--- src/rtl/m_unit_seq_pkg.sv ---
// Shared constants for the iterative RV32M unit: FSM states, func3 M-op encodings and
// the special-case result helper used by both the early-out and the fix-up path.
package m_unit_seq_pkg;

  localparam int unsigned MXlen = 32;

  typedef enum logic [1:0] {
    StIdle = 2'd0,
    StCalc = 2'd1,
    StFix  = 2'd2,
    StDone = 2'd3
  } state_e;

  typedef enum logic [2:0] {
    OpMul    = 3'b000,
    OpMulh   = 3'b001,
    OpMulhsu = 3'b010,
    OpMulhu  = 3'b011,
    OpDiv    = 3'b100,
    OpDivu   = 3'b101,
    OpRem    = 3'b110,
    OpRemu   = 3'b111
  } mop_e;

  function automatic logic is_div(logic [2:0] f3);
    return f3[2];
  endfunction

  function automatic logic is_rem(logic [2:0] f3);
    return f3[2] & f3[1];
  endfunction

  // Divide-by-zero or signed-overflow result; only meaningful for divide ops.
  function automatic logic [MXlen-1:0] special_res(logic [2:0] f3, logic [MXlen-1:0] a,
                                                   logic dz);
    logic [MXlen-1:0] r;
    if (dz) r = is_rem(f3) ? a : '1;
    else    r = is_rem(f3) ? '0 : {1'b1, {(MXlen-1){1'b0}}};
    return r;
  endfunction

endpackage

--- src/rtl/m_unit_operand_prep.sv ---
// Combinational operand preparation: magnitudes of both operands and the sign of the
// final product/quotient and remainder, according to the signedness of the M-op.
module m_unit_operand_prep
  import m_unit_seq_pkg::*;
#(
  parameter int unsigned XLEN = 32
) (
  input  logic [2:0]      func3_i,
  input  logic [XLEN-1:0] op_a_i,
  input  logic [XLEN-1:0] op_b_i,
  output logic [XLEN-1:0] abs_a_o,
  output logic [XLEN-1:0] abs_b_o,
  output logic            neg_res_o,
  output logic            neg_rem_o
);

  logic signed_a, signed_b, neg_a, neg_b;

  always_comb begin
    signed_a = 1'b0;
    signed_b = 1'b0;
    case (func3_i)
      OpMulh, OpDiv, OpRem: begin
        signed_a = 1'b1;
        signed_b = 1'b1;
      end
      OpMulhsu: signed_a = 1'b1;
      default: ;
    endcase
    neg_a     = signed_a & op_a_i[XLEN-1];
    neg_b     = signed_b & op_b_i[XLEN-1];
    // The most negative value negates to itself and is then read as an unsigned magnitude.
    abs_a_o   = neg_a ? -op_a_i : op_a_i;
    abs_b_o   = neg_b ? -op_b_i : op_b_i;
    neg_res_o = neg_a ^ neg_b;
    neg_rem_o = neg_a;
  end

endmodule

--- src/rtl/m_unit_seq.sv ---
// Iterative RV32M execute unit: one shared 64-bit shift datapath, one result bit per cycle.
// Optional M_UNIT_EARLY_OUT_EN skips the iterations for trivially known results.
module m_unit_seq
  import m_unit_seq_pkg::*;
#(
  parameter int unsigned XLEN  = 32,
  parameter int unsigned CNT_W = 6
) (
  input  logic            clk,
  input  logic            rst,
  input  logic            start,
  input  logic            flush,
  input  logic [2:0]      func3,
  input  logic [XLEN-1:0] op_a,
  input  logic [XLEN-1:0] op_b,
  input  logic [4:0]      rd_in,
  output logic            busy,
  output logic            done,
  output logic [XLEN-1:0] result,
  output logic [4:0]      rd_out
);

  localparam logic [XLEN-1:0] MinNeg = {1'b1, {(XLEN-1){1'b0}}};

  state_e            state_q, state_d;
  logic [CNT_W-1:0]  cnt_q, cnt_d;
  logic [2:0]        func3_q, func3_d;
  logic [4:0]        rd_q, rd_d;
  logic [XLEN-1:0]   op_a_q, op_a_d;
  logic [XLEN-1:0]   b_q, b_d;
  logic [XLEN-1:0]   res_q, res_d;
  logic [2*XLEN-1:0] acc_q, acc_d;
  logic              neg_res_q, neg_res_d;
  logic              neg_rem_q, neg_rem_d;
  logic              dz_q, dz_d;
  logic              ovf_q, ovf_d;
  logic              busy_q, busy_d;
  logic              done_q, done_d;
  logic [XLEN-1:0]   result_q, result_d;
  logic [4:0]        rd_out_q, rd_out_d;

  logic [XLEN-1:0]   abs_a, abs_b;
  logic              neg_res, neg_rem;
  logic              dz_now, ovf_now;
  logic [XLEN:0]     mul_sum;
  logic [2*XLEN-1:0] mul_next, div_next, prod;
  logic              div_ge;
  logic [XLEN-1:0]   div_rem, quo, rem;

  m_unit_operand_prep #(
    .XLEN (XLEN)
  ) u_prep (
    .func3_i   (func3),
    .op_a_i    (op_a),
    .op_b_i    (op_b),
    .abs_a_o   (abs_a),
    .abs_b_o   (abs_b),
    .neg_res_o (neg_res),
    .neg_rem_o (neg_rem)
  );

  // acc holds {product hi, multiplier} for multiply and {remainder, quotient} for divide.
  always_comb begin
    dz_now   = (op_b == '0);
    ovf_now  = ((func3 == OpDiv) || (func3 == OpRem)) && (op_a == MinNeg) && (op_b == '1);
    mul_sum  = {1'b0, acc_q[2*XLEN-1:XLEN]} + {1'b0, (acc_q[0] ? b_q : '0)};
    mul_next = {mul_sum, acc_q[XLEN-1:1]};
    div_ge   = (acc_q[2*XLEN-1:XLEN-1] >= {1'b0, b_q});
    div_rem  = acc_q[2*XLEN-2:XLEN-1] - b_q;
    div_next = div_ge ? {div_rem, acc_q[XLEN-2:0], 1'b1} : {acc_q[2*XLEN-2:0], 1'b0};
    prod     = neg_res_q ? -acc_q : acc_q;
    quo      = neg_res_q ? -acc_q[XLEN-1:0] : acc_q[XLEN-1:0];
    rem      = neg_rem_q ? -acc_q[2*XLEN-1:XLEN] : acc_q[2*XLEN-1:XLEN];
  end

  always_comb begin
    state_d   = state_q;
    cnt_d     = cnt_q;
    func3_d   = func3_q;
    rd_d      = rd_q;
    op_a_d    = op_a_q;
    b_d       = b_q;
    res_d     = res_q;
    acc_d     = acc_q;
    neg_res_d = neg_res_q;
    neg_rem_d = neg_rem_q;
    dz_d      = dz_q;
    ovf_d     = ovf_q;
    busy_d    = (state_q != StIdle);
    done_d    = 1'b0;
    result_d  = result_q;
    rd_out_d  = rd_out_q;

    unique case (state_q)
      StIdle: begin
        if (start) begin
          func3_d   = func3;
          rd_d      = rd_in;
          op_a_d    = op_a;
          b_d       = abs_b;
          acc_d     = {{XLEN{1'b0}}, abs_a};
          neg_res_d = neg_res;
          neg_rem_d = neg_rem;
          dz_d      = dz_now;
          ovf_d     = ovf_now;
          cnt_d     = '0;
          state_d   = StCalc;
`ifdef M_UNIT_EARLY_OUT_EN
          if (is_div(func3) ? (dz_now || ovf_now) : ((op_a == '0) || (op_b == '0))) begin
            res_d   = is_div(func3) ? special_res(func3, op_a, dz_now) : '0;
            state_d = StDone;
          end
`endif
        end
      end
      StCalc: begin
        acc_d = is_div(func3_q) ? div_next : mul_next;
        cnt_d = cnt_q + 1'b1;
        if (cnt_q == CNT_W'(XLEN - 1)) begin
          cnt_d   = '0;
          state_d = StFix;
        end
      end
      StFix: begin
        unique case (func3_q)
          OpMul:                     res_d = prod[XLEN-1:0];
          OpMulh, OpMulhsu, OpMulhu: res_d = prod[2*XLEN-1:XLEN];
          OpDiv, OpDivu:             res_d = quo;
          OpRem, OpRemu:             res_d = rem;
          default:                   res_d = '0;
        endcase
        if (is_div(func3_q) && (dz_q || ovf_q)) res_d = special_res(func3_q, op_a_q, dz_q);
        state_d = StDone;
      end
      StDone: begin
        done_d   = 1'b1;
        result_d = res_q;
        rd_out_d = rd_q;
        state_d  = StIdle;
      end
      default: state_d = StIdle;
    endcase

    // Kill wins over everything, including a start presented in the same cycle.
    if (flush) begin
      state_d  = StIdle;
      cnt_d    = '0;
      busy_d   = 1'b0;
      done_d   = 1'b0;
      result_d = result_q;
      rd_out_d = rd_out_q;
    end
  end

  always_ff @(posedge clk or posedge rst) begin
    if (rst) begin
      state_q   <= StIdle;
      cnt_q     <= '0;
      func3_q   <= '0;
      rd_q      <= '0;
      op_a_q    <= '0;
      b_q       <= '0;
      res_q     <= '0;
      acc_q     <= '0;
      neg_res_q <= 1'b0;
      neg_rem_q <= 1'b0;
      dz_q      <= 1'b0;
      ovf_q     <= 1'b0;
      busy_q    <= 1'b0;
      done_q    <= 1'b0;
      result_q  <= '0;
      rd_out_q  <= '0;
    end else begin
      state_q   <= state_d;
      cnt_q     <= cnt_d;
      func3_q   <= func3_d;
      rd_q      <= rd_d;
      op_a_q    <= op_a_d;
      b_q       <= b_d;
      res_q     <= res_d;
      acc_q     <= acc_d;
      neg_res_q <= neg_res_d;
      neg_rem_q <= neg_rem_d;
      dz_q      <= dz_d;
      ovf_q     <= ovf_d;
      busy_q    <= busy_d;
      done_q    <= done_d;
      result_q  <= result_d;
      rd_out_q  <= rd_out_d;
    end
  end

  assign busy   = busy_q;
  assign done   = done_q;
  assign result = result_q;
  assign rd_out = rd_out_q;

endmodule

--- config.mk ---
export PLATFORM = ihp-sg13g2
export DESIGN_NAME = m_unit_seq
export DESIGN_NICKNAME = d
export VERILOG_FILES = /design/src/rtl/m_unit_seq_pkg.sv /design/src/rtl/m_unit_operand_prep.sv /design/src/rtl/m_unit_seq.sv
export SDC_FILE = /design/constraint.sdc
export NUM_CORES = 1
export LEC_CHECK = 0
export BUFFER_PORTS_ARGS = -buffer_cell sg13g2_buf_2
export CORE_MARGIN = 30
export CORE_UTILIZATION = 68
export DETAILED_ROUTE_END_ITERATION = 10
export PLACE_DENSITY = 0.95
export SETUP_SLACK_MARGIN = 0.4
export SYNTH_ARGS = -nofsm -noshare
export SYNTH_HDL_FRONTEND = slang
export SYNTH_SLANG_ARGS = --single-unit
--- constraint.sdc ---
create_clock -name clk -period 10.45 [get_ports clk]
set_input_delay 0.5225 -clock clk [delete_from_list [all_inputs] [get_ports clk]]
set_output_delay 0.5225 -clock clk [all_outputs]
set_load 0.01 [all_outputs]
==> results.txt, run 1 <==
The worst hold path terminates at b_q[8]$_DFFE_PP0P_. The worst path arrival time came out at 3.56 ns. The final routed DRC violation total is 0. The remaining global-route overflow is 0. The summed negative setup slack over all endpoints is 0 ns. The signal on the critical path passes through nor2b_1 > o21ai_1 > a21oi_1 > a21oi_2 > o21ai_1 > a21oi_1 > nor3_1 > a221oi_1 > nor4_1 > nor3_1 > buf_1 > buf_1 > nand2_1 > xnor2_1 > o21ai_1 > o21ai_1. On the worst path, the slowest cell contributes a delay of 0.37 ns.

The total of endpoints with negative setup slack in the final report is 0. The largest clock skew in the final design is 0.0182 ns. The number of cell rows is 58. The endpoint identified for the worst register-to-register timing path is acc_q[46]$_DFFE_PP0P_. The distinct cell type count after synthesis is 34. The wire length per cell after detailed routing came out at just over 30 um.

The congestion estimate from routability-driven global placement came to 0.564. The worst hold path belongs to the class register to register. The synthesized design devotes to its leading area cell type 32.5% of total area.

The count of max-cap constraint violations came out at 0. The data required time of the critical path came out at roughly 11 ns. Ranked by instance count, the synthesized netlist is headed by 387 x sg13g2_o21ai_1, 351 x sg13g2_nand2_1, 291 x sg13g2_buf_1, 219 x sg13g2_dfrbpq_1, 191 x sg13g2_xnor2_1.

The type of origin of the critical path is a register. For the worst flop-to-flop path, the logic depth is 16. Among all flip-flop cells after synthesis, the most frequent one is sg13g2_dfrbpq_1. The slack of the worst reg-to-reg path is 7.08 ns. TritonCTS built the clock tree. OpenSTA, run right after detailed placement, puts the worst setup slack at 7.21 ns. sg13g2_dfrbpq_1 takes more of the synthesized area than any other cell. The clock transition at the registers of the reported paths is 0.03 ns. The timing-limited maximum frequency is 296 MHz. The run finished with clean final reports.

In the post-route analysis, the smallest setup slack over all paths is 7.08 ns. The transition time at the pin with the least slew margin is 0.558 ns. The period utilization came out at 32.3%. After synthesis, the cell types taking the most area are sg13g2_dfrbpq_1 33%, sg13g2_o21ai_1 11%, sg13g2_xnor2_1 8.4%. The number of max-fanout violations in the final report came to 0. Synthesis produced 2527 cells. The core box area came out at 48200 sq um.

The startpoint of the most critical hold path is b_q[8]$_DFFE_PP0P_. Along the worst path, the maximum fanout reaches 8. The longest clock path from root to sink contains 3 buffers. The total die area is 78500 sq um. The cell area after synthesis is 33000 sq um. The half-perimeter wire length after placement is roughly 62 mm. The number of search-and-repair iterations in the first detailed-routing pass came out at 5.

The fraction of the yosys area taken by sequential cells is between 30% and 40%. The die is about 280 um wide. Setup repair after global routing left no endpoint under its margin. The remaining number of nets flagged by the antenna check after routing came out at 0. The capturing element type of the critical path is a register. The number of global-route vias before repair came out at 17476. The worst setup path is of the register to register kind. The count of buffers added on input and output ports is 114. Relative to the synthesized area, the layout overhead comes to 5.57%. The final count of pins violating max slew is 0. The number of gates resized after CTS was 0.

Yosys instantiated no cell more often than sg13g2_o21ai_1. The cell type of the slowest stage on the worst timing path is sg13g2_nor3_1. The post-cts hold buffer count came out at 0. The number of ports placed on the die boundary came out at about 120. The filler cells instantiated in the layout total 2100. The maximum ir drop on the vdd rail is 2760 uV.

The later pin in the worst-skew pair is clocked with a latency of 0.32 ns. The total routed wirelength is approximately 80 mm. Cells with a size suffix above 1 make up 6.25% of the layout.

The detailed router put a total of 36.4 mm of wire on Metal2. After detailed routing, the Metal4 layer carries between 10 and 15 mm of wire. The setup fix buffers added after clock tree synthesis came out at 0. Wire segments on Metal3 add up to 32.8 mm in the final route. The initial antenna violation count came to 0. The total global-route track usage is 13.0%. The final-report hold violation count came to 0. In this run the power density over the cells is 96.7 nW/um^2. Synthesis inferred 219 register bits. The minimum clock period after layout came out at 3.37 ns. Dividing the synthesized area by the synthesized cell count gives roughly 13 sq um. The root buffer cell is sg13g2_buf_8.

The cell that appears most often on the critical path is sg13g2_o21ai_1. The die is 280 um tall. The count of yosys warnings during synthesis came out at 1. CTS built an H-tree with a depth of 2. The tap cell count came out at 0. In this run the tightest slew margin relative to its limit is 77.7%. The number of CTS-inserted buffers came out at 33. The static leakage power came out at 1070 nW. The effective utilization at floorplan is 68.4%. The startpoint identified for the worst register-to-register timing path is acc_q[31]$_DFFE_PP0P_.

The pin count of the biggest net entering global routing came out at 9. The net count reported at finish is 2686. The count of clock tree sinks came out at 219. The number of nets produced by synthesis is 2603. The number of design-rule violations left by the first detailed-router iteration came out at 1816.

The global-route wire length before repair is approximately 120 mm. The repair_antennas step left the layout with diodes totalling 0. The number of stages on the worst hold path is 2. The via count came out at between 15000 and 20000. The mean number of vias per cell came out at ~7.3.
==> critical path, delay by kind of cell (launching register included) <==
kind / cells / cell delay, ns
xor gates and xnor gates: 1 / 0.11
buffers and inverters: 2 / 0.49
AOI/OAI and AO/OA: 8 / 1.49
DFF: 1 / 0.28
and+or+nand+nor: 5 / 0.86
==> placed cells by master (no fill, tap or decap), types with 54 or more instances in the layout <==
cell               n
sg13g2_a21oi_1   128
sg13g2_a221oi_1   54
sg13g2_buf_1     260
sg13g2_buf_2     114
sg13g2_dfrbpq_1  219
sg13g2_inv_1      87
sg13g2_mux2_1     74
sg13g2_nand2_1   351
sg13g2_nand3_1    71
sg13g2_nor2_1    184
sg13g2_nor3_1     54
sg13g2_o21ai_1   387
sg13g2_xnor2_1   191
sg13g2_xor2_1     75
==> power breakdown <==
part	switching [mW]	total, mW	internal [mW]
combinational	0.783	1.26	0.480
clock	0.257	0.694	0.436
sequential	0.115	1.41	1.29
total	1.15	3.36	2.21
==> stage by stage <==
step | utilization [%] | cell area [sq um] | instances | hold slack, ns | power [mW]
2_1_floorplan | - | 33000 | 2527 | 0.262 | 2.36
4_1_cts | 72.2 | 34800 | 2609 | 0.282 | 3.31
5_1_grt | 72.2 | 34800 | 2609 | 0.300 | 3.50
3_3_place_gp | 69.2 | 33400 | 2575 | 0.269 | 2.56
6_report | 72.2 | 34800 | 2609 | 0.282 | 3.36
3_5_place_dp | 69.2 | 33400 | 2575 | 0.274 | 2.62
==> routing by layer <==
metal | up-vias | share of wire (%) | track usage (%)
Metal5 | - | 0.47 | 0
Metal3 | 1571 | 41 | 19.0
Metal4 | 67 | 13 | 2.00
Metal2 | 8691 | 46 | 32.4
Metal1 | 8793 | - | -
==> kinds of logic (layout without fill, tap and decap cells) <==
group | count (synthesis) | in the layout | synth area share, %
AND/OR/NAND/NOR | 900 | 900 | 23.0
flip-flops | 219 | 219 | 32.5
AO/OA/AOI/OAI | 655 | 655 | 19.6
multiplexers | 74 | 74 | 4.07
XOR/XNOR | 266 | 266 | 11.7
buffers and inverters | 413 | 495 | 9.08
==> area by class of cell <==
| class | count | area (sq um) | area share [%] |
|---|---|---|---|
| multi-input cells | 1895 | 19200 | 55.3 |
| clock buffers | 34 | 1430 | 4.12 |
| repair buffers | 374 | 2920 | 8.39 |
| flip-flops and latches | 219 | 10700 | 30.8 |
| inverters | 87 | 474 | 1.36 |
==> how the worst max path moves through the flow <==
stage	startpoint	to	slack [ns]
2_1_floorplan	rst	acc_q[0]$_DFFE_PP0P_	6.01
3_3_place_gp	op_a[0]	acc_q[31]$_DFFE_PP0P_	7.35
3_5_place_dp	op_a[0]	acc_q[31]$_DFFE_PP0P_	7.21
4_1_cts	acc_q[31]$_DFFE_PP0P_	acc_q[46]$_DFFE_PP0P_	7.24
5_1_grt	acc_q[31]$_DFFE_PP0P_	acc_q[46]$_DFFE_PP0P_	6.91
6_report	acc_q[31]$_DFFE_PP0P_	acc_q[46]$_DFFE_PP0P_	7.08
==> state kept, by name (all words and copies together) (netlist names), 3 cells and up <==
register	flops
acc_q	64
b_q	32
cnt_q	6
func3_q	3
op_a_q	32
rd_out	5
rd_q	5
res_q	32
result	32
(Power assumes the default switching activity.)
==> inputs of run 2 (changes only) <==
- CORE_UTILIZATION: 68 -> 63
- PLACE_DENSITY: 0.95 -> 0.91
- clock period: 10.45 -> 3.5 ns (I/O delays scaled with it)
==> results.txt, run 2 (synthesis gave the netlist of run 1 again) <==
The via count came out at 18909 (was 19122). The tap cell count came out at 0 (unchanged). The internal power summed over all cells is 6.62 mW (was 2.21 mW). The cell total after placement was 2582 (was 2575).

The number of ports placed on the die boundary is 115 (unchanged). The share of power burned in registers is 41.9% (was 41.8%). The delay of the slowest critical-path stage is 0.43 ns (was 0.37 ns). The worst path arrival time came out at 3.16 ns (was 3.56 ns). The count of max-cap constraint violations came to 0 (unchanged). The transition time at the pin with the least slew margin came out at 0.626 ns (was 0.558 ns). Result of the run: complete, no violations (unchanged). The largest clock skew in the final design is 0.0170 ns (was 0.0182 ns). The timing-limited maximum frequency is 337 MHz. The number of cell rows is 60 (was 58). The total of endpoints with negative setup slack in the final report came out at 0 (unchanged).

The flip-flop count of the largest register, all copies and words added is 64 (unchanged). The launch point of the critical path is op_a[0] (was acc_q[31]$_DFFE_PP0P_). The final count of pins violating max slew came out at 0 (unchanged). The final-report hold violation count is 0 (unchanged). The TritonCTS clock tree was done (unchanged).

The combined flip-flop and latch cell area is 10700 sq um (unchanged). The total die area came out at 83400 sq um (was 78500 sq um). Highest-count cells in the layout ignoring fill and taps: 387 x sg13g2_o21ai_1, 351 x sg13g2_nand2_1, 272 x sg13g2_buf_1 (was 387 x sg13g2_o21ai_1, 351 x sg13g2_nand2_1, 260 x sg13g2_buf_1).

The static leakage power came out at 1280 nW (was 1070 nW). The vertical die dimension is 289 um (was 280 um). The area used by multi-input combinational logic came out at 19300 sq um (was 19200 sq um).

The x dimension of the die came out at 289 um (was 280 um). The H-tree depth came out at 2 (unchanged). The cell repeated most along the worst path is sg13g2_nand3_1 (was sg13g2_o21ai_1). The part of the total power dissipated in the clock network came to 20.4% (was 20.6%).

The initial antenna violation count is 0 (unchanged). The startpoint of the most critical hold path is rd_in[4] (was b_q[8]$_DFFE_PP0P_). The wire length per cell after detailed routing is 30.3 um (was 30.5 um). The reg-to-reg critical path endpoint is res_q[12]$_DFFE_PP0P_ (was acc_q[46]$_DFFE_PP0P_).

The number of search-and-repair iterations in the first detailed-routing pass came out at 5 (unchanged). The number of stages on the worst hold path came to 2 (unchanged). The non-filler instance count after layout is 2626 (was 2609). The count of clock tree sinks is 219 (unchanged).

The reg-to-reg critical path startpoint is acc_q[0]$_DFFE_PP0P_ (was acc_q[31]$_DFFE_PP0P_). The final routed DRC violation total came out at 0 (unchanged). The maximum ir drop on the vdd rail is 12700 uV (was 2760 uV). The slack of the worst reg-to-reg path was 0.55 ns (was 7.08 ns).

The summed negative setup slack over all endpoints came out at 0 ns (unchanged). The capturing element type of the critical path is a register (unchanged). The remaining number of nets flagged by the antenna check after routing came to 0 (unchanged). The count of fill cells added during filler insertion is 2467 (was 2100). The count of buffering cells on the critical path with inverters included is 1 (was 2). The effective utilization at floorplan is 63.6% (was 68.4%). The fraction of layout cells with a size suffix above 1 came to 6.51% (was 6.25%).

The share of power burned in combinational logic is 37.8% (was 37.5%). The type of origin of the critical path was an input port (was register). The half-perimeter wire length after placement came out at 63.9 mm (was 62.4 mm). The register name with the most flops is acc_q (unchanged).

The power density over the cells was 288 nW/um^2 (was 96.7 nW/um^2). The worst min-delay path class is input port to register (was register to register). The remaining global-route overflow came out at 0 (unchanged). The cell type of the slowest stage on the worst timing path is sg13g2_nand4_1 (was sg13g2_nor3_1). The type of the worst setup path is input port to register (was register to register).

The period utilization came out at between 80% and 90%. The pin count of the biggest net entering global routing was 9 (unchanged). The most common library cell in the layout ignoring fill and taps is sg13g2_o21ai_1 (unchanged). Unrepaired setup endpoints after global routing: false (unchanged). The headroom to the max-slew limit came out at 75.0% (was 77.7%). The number of design-rule violations left by the first detailed-router iteration came out at 1740 (was 1816).

The synthesis-to-finish area growth came out at 6.05% (was 5.57%). The number of buffers between clock root and the deepest sink came out at 3 (unchanged). The data required time of the critical path was 3.69 ns (was 10.63 ns). The global-route wire length before repair came out at 122 mm (about the same). The number of global-route vias before repair came to 17534 (was 17476). The final RePlAce weighted congestion is 0.557 (was 0.564). The top fanout value on the critical path is 6 (was 8). The number of buffers inserted by port buffering is 114 (unchanged). The root buffer cell was sg13g2_buf_8 (unchanged). The net switching power figure was 3.45 mW (was 1.15 mW).

The insertion delay of the later-clocked pin in the worst-skew pair came out at 0.32 ns (about the same). The net count reported at finish was 2703 (was 2686). The number of cell instances on the worst register-to-register path was 16 (unchanged). The worst hold slack after final layout is 0.0659 ns (was 0.282 ns). The core box area came out at 51800 sq um (was 48200 sq um).

The end point of the most critical hold path is rd_q[4]$_DFFE_PP0P_ (was b_q[8]$_DFFE_PP0P_). Cell Chain, Critical Path: buf_2 > nor4_1 > nand4_1 > nor4_2 > nand3_1 > or4_1 > nor4_2 > nand2b_1 > nor2_2 > nand3_1 > nor3_1 > nand2b_1 > nand3_1 > o21ai_1 > mux2_1 (was nor2b_1 > o21ai_1 > a21oi_1 > a21oi_2 > o21ai_1 > a21oi_1 > nor3_1 > a221oi_1 > nor4_1 > nor3_1 > buf_1 > buf_1 > nand2_1 > xnor2_1 > o21ai_1 > o21ai_1). The total global-route track usage was 11.9% (was 13.0%). The number of max-fanout violations in the final report came to 0 (unchanged).

The minimum clock period after layout came out at 2.97 ns. The clock transition at the registers of the reported paths is 0.03 ns (about the same). The cell family contributing the most delay on the critical path was simple AND/OR/NAND/NOR gates (was compound AO/OA/AOI/OAI gates). The mean number of vias per cell is 7.20 (was 7.33). The switching share of total power is 34.3% (about the same). The total routed wirelength is 79.5 mm (was 79.6 mm). The number of CTS-inserted buffers is 33 (unchanged).

The number of diodes added for antenna fixing came to 0 (unchanged).
run 2: area by class of cell:
| cell class | count | share of cell area (%) |
|---|---|---|
| multi-input cells | 1895 | 55.1 |
| flip-flops and latches | 219 | 30.7 |
| repair buffers | 391 | 8.75 |
| clock buffers | 34 | 4.10 |
| inverters | 87 | 1.36 |
run 2: power groups by stage:
stage          clock network, mW  registers, mW  logic, mW
3_5_place_dp                   0           4.22       3.63
3_3_place_gp                   0           4.20       3.46
4_1_cts                     2.04           4.19       3.66
2_1_floorplan                  0           3.95       3.06
5_1_grt                     2.13           4.24       4.11
6_report                    2.05           4.21       3.80
run 2: worst max-delay path by stage:
stage | to | cells after the start
6_report | acc_q[31]$_DFFE_PP0P_ | 15
3_3_place_gp | acc_q[31]$_DFFE_PP0P_ | 15
5_1_grt | res_q[16]$_DFFE_PP0P_ | 16
2_1_floorplan | res_q[31]$_DFFE_PP0P_ | 20
4_1_cts | res_q[12]$_DFFE_PP0P_ | 15
3_5_place_dp | acc_q[31]$_DFFE_PP0P_ | 15
run 2: stage by stage:
step	utilization (%)	total power [mW]	area [sq um]	setup WS [ns]
CTS	67.3	9.90	34900	0.521
floorplan	-	7.01	33000	0.942
detailed placement	64.5	7.85	33400	0.411
global placement	64.5	7.66	33400	0.510
finish	67.5	10.1	35000	0.530
global route	67.5	10.5	35000	0.403
run 2: repair_timing:
item / CTS / global route
endpoints found under the hold margin: 1 / 0
gates resized for setup: 0 / 4
setup endpoints to repair: 0 / 25
hold buffers: 1 / 0
setup buffers: 0 / 9
run 2: layer usage:
| metal | wire length [um] | global-route usage (%) | vias to the layer above |
|---|---|---|---|
| Metal5 | 219 | 0 | - |
| Metal4 | 8930 | 1.06 | 31 |
| Metal3 | 33700 | 17.9 | 1382 |
| Metal2 | 36600 | 30.1 | 8669 |
| Metal1 | - | - | 8827 |
==> inputs of run 3 (changes only) <==
- ABC_AREA: not set -> 1
- CORE_UTILIZATION: 63 -> 62
- clock period: 3.5 -> 3 ns (I/O delays scaled with it)
==> results.txt, run 3 <==
The power density over the cells was 483 nW/um^2 (was 288 nW/um^2). The remaining number of nets flagged by the antenna check after routing is 0 (unchanged). The half-perimeter wire length after placement is 56.7 mm (was 63.9 mm).

The share of Yosys cell area claimed by the top area cell type is 35.8% (was 32.5%). Leading cell types by total area after synthesis: sg13g2_dfrbpq_1 36%, sg13g2_nand2_1 9.2%, sg13g2_a21oi_1 9.2% (was sg13g2_dfrbpq_1 33%, sg13g2_o21ai_1 11%, sg13g2_xnor2_1 8.4%). The largest clock skew in the final design came to 0.0111 ns (was 0.0170 ns).

The cell repeated most along the worst path is sg13g2_buf_1 (was sg13g2_nand3_1). The summed negative setup slack over all endpoints came out at -48.05 ns (was 0 ns). The wire length on Metal2 is 39.7 mm (was 36.6 mm). The final routed DRC violation total came to 0 (unchanged). The worst min-delay path class is input port to register (unchanged). The total routed wirelength is 94.2 mm (was 79.5 mm).

The sum of internal, switching and leakage power is 17.8 mW (was 10.1 mW). The timing-limited maximum frequency is around 250 MHz. Unrepaired setup endpoints after global routing: true (was false).

The most frequently used flop master after synthesis is sg13g2_dfrbpq_1 (unchanged). The type of origin of the critical path is a register (was input port). The post-layout worst setup margin came out at -0.935 ns (was 0.530 ns). The global-route wire length before repair came to 122 mm (about the same). The reg-to-reg critical path startpoint was acc_q[1]$_DFFE_PP0P_ (was acc_q[0]$_DFFE_PP0P_).

The delay of the slowest critical-path stage was 0.22 ns (was 0.43 ns). The cell area after layout came out at 36800 sq um (was 35000 sq um). The wire length per cell after detailed routing is 30.6 um (was 30.3 um). The maximum ir drop on the vdd rail came out at 16800 uV (was 12700 uV). Highest-count cells in the layout ignoring fill and taps: 554 x sg13g2_buf_1, 291 x sg13g2_nand2_1, 263 x sg13g2_inv_1 (was 387 x sg13g2_o21ai_1, 351 x sg13g2_nand2_1, 272 x sg13g2_buf_1). The number of buffers between clock root and the deepest sink came out at 3 (unchanged). The count of clock tree sinks came out at 219 (unchanged). The flip-flop count of the largest register, all copies and words added was 64 (unchanged). The final count of pins violating max slew is 0 (unchanged). The H-tree depth is 2 (unchanged). The final RePlAce weighted congestion is 0.540 (was 0.557). The via count is 22441 (was 18909). The non-filler instance count after layout came to 3078 (was 2626). The number of nets produced by synthesis is 2583 (was 2603). The total global-route track usage was 12.9% (was 11.9%). The post-synthesis area per instance came out at 12.0 sq um (was 13.0 sq um). Result of the run: finished, violations left (was complete, no violations). The type of the worst setup path was register to register (was input port to register). The tap cell count came out at 0 (unchanged). The clock transition at the registers of the reported paths came to 0.03 ns (about the same). The capturing element type of the critical path is a register (unchanged). The number of search-and-repair iterations in the first detailed-routing pass came out at 5 (unchanged). The number of global-route vias before repair is 18475 (was 17534).

The x dimension of the die is 280 um (was 289 um). The effective utilization at floorplan came to 62.4% (was 63.6%). The transition time at the pin with the least slew margin was 0.455 ns (was 0.626 ns).

The final reports fail on setup timing. The minimum clock period after layout came out at 3.93 ns. The cell total after placement came to 2833 (was 2582). The headroom to the max-slew limit is 81.9% (was 75.0%). The cell area after placement came out at 32800 sq um (was 33400 sq um). The most common library cell in the layout ignoring fill and taps is sg13g2_buf_1 (was sg13g2_o21ai_1). The fraction of the yosys area taken by sequential cells came out at 35.8% (was 32.5%). The cell area after synthesis is 30000 sq um (was 33000 sq um). The remaining global-route overflow came out at 0 (unchanged). The sum of Metal4 wire segment lengths after detailed routing came out at 21.2 mm (was 8.93 mm).

The core box area came out at 48100 sq um (was 51800 sq um). The initial antenna violation count came out at 0 (unchanged). The static leakage power came out at 1030 nW (was 1280 nW). The number of max-fanout violations in the final report came to 0 (unchanged).

The worst path arrival time is 4.11 ns (was 3.16 ns). Most common library cells after synthesis: 380 x sg13g2_nand2_1, 303 x sg13g2_a21oi_1, 279 x sg13g2_inv_1, 258 x sg13g2_o21ai_1, 238 x sg13g2_nand3_1 (was 387 x sg13g2_o21ai_1, 351 x sg13g2_nand2_1, 291 x sg13g2_buf_1, 219 x sg13g2_dfrbpq_1, 191 x sg13g2_xnor2_1). The number of storage elements in the synthesis netlist came out at 219 (unchanged).

The period utilization is 131%. The number of ports placed on the die boundary came to 115 (unchanged). The startpoint of the most critical hold path was rd_in[3] (was rd_in[4]).

The number of diodes added for antenna fixing was 0 (unchanged). The count of max-cap constraint violations is 0 (unchanged). The TritonCTS clock tree was done (unchanged). The number of cell rows is 58 (was 60).

The total die area came out at 78400 sq um (was 83400 sq um). The root buffer cell is sg13g2_buf_8 (unchanged). The synthesized instance count is 2507 (was 2527).

The mean number of vias per cell came out at 7.29 (was 7.20). The number of CTS-inserted buffers came out at 33 (unchanged). The register name with the most flops is acc_q (unchanged). The distinct cell type count after synthesis is 34 (unchanged). The synthesis-to-finish area growth is 22.7% (was 6.05%). The cell type of the slowest stage on the worst timing path is sg13g2_dfrbpq_2 (was sg13g2_nand4_1). The vertical die dimension is 280 um (was 289 um).

The data required time of the critical path came to 3.18 ns (was 3.69 ns). The top fanout value on the critical path came to 2 (was 6). The library cell with the highest instance count after synthesis is sg13g2_nand2_1 (was sg13g2_o21ai_1). The number of buffers inserted by port buffering is 114 (unchanged).

The count of fill cells added during filler insertion came out at 1836 (was 2467). The insertion delay of the later-clocked pin in the worst-skew pair came to 0.31 ns (was 0.32 ns). The pin count of the biggest net entering global routing is 9 (unchanged). The final-report hold violation count is 0 (unchanged). The fraction of layout cells with a size suffix above 1 is 15.5% (was 6.51%). The launch point of the critical path is acc_q[1]$_DFFE_PP0P_ (was op_a[0]). The most area-hungry cell type in the Yosys netlist was sg13g2_dfrbpq_1 (unchanged). The total of endpoints with negative setup slack in the final report is 69 (was 0).

The number of design-rule violations left by the first detailed-router iteration is 2759 (was 1740). The count of yosys warnings during synthesis came out at 1 (unchanged). The Metal3 wire length is 32.6 mm (was 33.7 mm). The net count reported at finish came out at 3155 (was 2703).
## run 3: final timing paths
| path | to | slack (ns) | cells past startpoint |
|---|---|---|---|
| worst max-delay path | res_q[14]$_DFFE_PP0P_ | -0.93 | 43 |
| min in group asynchronous | result[27]$_DFFE_PP0P_ | 0.14 | 2 |
| max in group asynchronous | acc_q[44]$_DFFE_PP0P_ | 1.79 | 6 |
| worst min-delay path | rd_q[3]$_DFFE_PP0P_ | 0.03 | 3 |
| worst max register to register | res_q[14]$_DFFE_PP0P_ | -0.93 | 43 |
| worst min register to register | cnt_q[5]$_DFFE_PP0P_ | 0.28 | 2 |
## run 3: timing repair
action / CTS / global route
pin swaps: 42 / 73
resized for setup: 70 / 119
hold endpoints to repair: 0 / 2
setup buffers: 105 / 104
endpoints found under the setup margin: 73 / 82
hold buffers: 0 / 2
## run 3: power breakdown
part           switching (mW)  internal (mW)  total [mW]
Sequential              0.729           5.78        6.51
Combinational            5.81           3.04        8.85
Clock                   0.913           1.52        2.43
## run 3: critical path, delay by kind of cell, from the launching register on
| family | cells | cell delay (ns) |
|---|---|---|
| buffers and inverters | 28 | 2.00 |
| AND/OR/NAND/NOR | 12 | 1.39 |
| flip-flops | 1 | 0.22 |
| AO/OA/AOI/OAI | 3 | 0.21 |
## run 3: per-stage QoR
stage                     setup WS, ns  hold WS (ns)  util (%)
after detailed placement        -0.386         0.276      68.1
final                           -0.935        0.0340      76.6
after CTS                       -0.276      0.000392      73.4
after global routing             -1.05       0.00773      76.6
after global placement          -0.226         0.259      68.1
after floorplan                -0.0961         0.249         -
## run 3: metal layers
metal   track usage [%]  up-vias  share of wire, %
Metal5                0        -              0.70
Metal4             2.65      116                23
Metal3             16.7     2766                35
Metal2             34.5     9998                42
Metal1                -     9561                 -
## run 3: layout make-up
class                      count  area, sq um  area share, %
inverter                     311         1820           4.94
timing repair buffer         728         6230           16.9
sequential                   219        10700           29.2
clock buffer                  34         1430           3.89
multi-input combinational   1786        16600           45.1
## run 3: logic make-up after synthesis
| group | share of synthesized area [%] |
|---|---|
| AND/OR/NAND/NOR | 29.6 |
| AO/OA/AOI/OAI | 20.1 |
| buffers and inverters | 11.2 |
| flip-flops | 35.8 |
| XOR/XNOR | 3.14 |
| multiplexers | 0.181 |
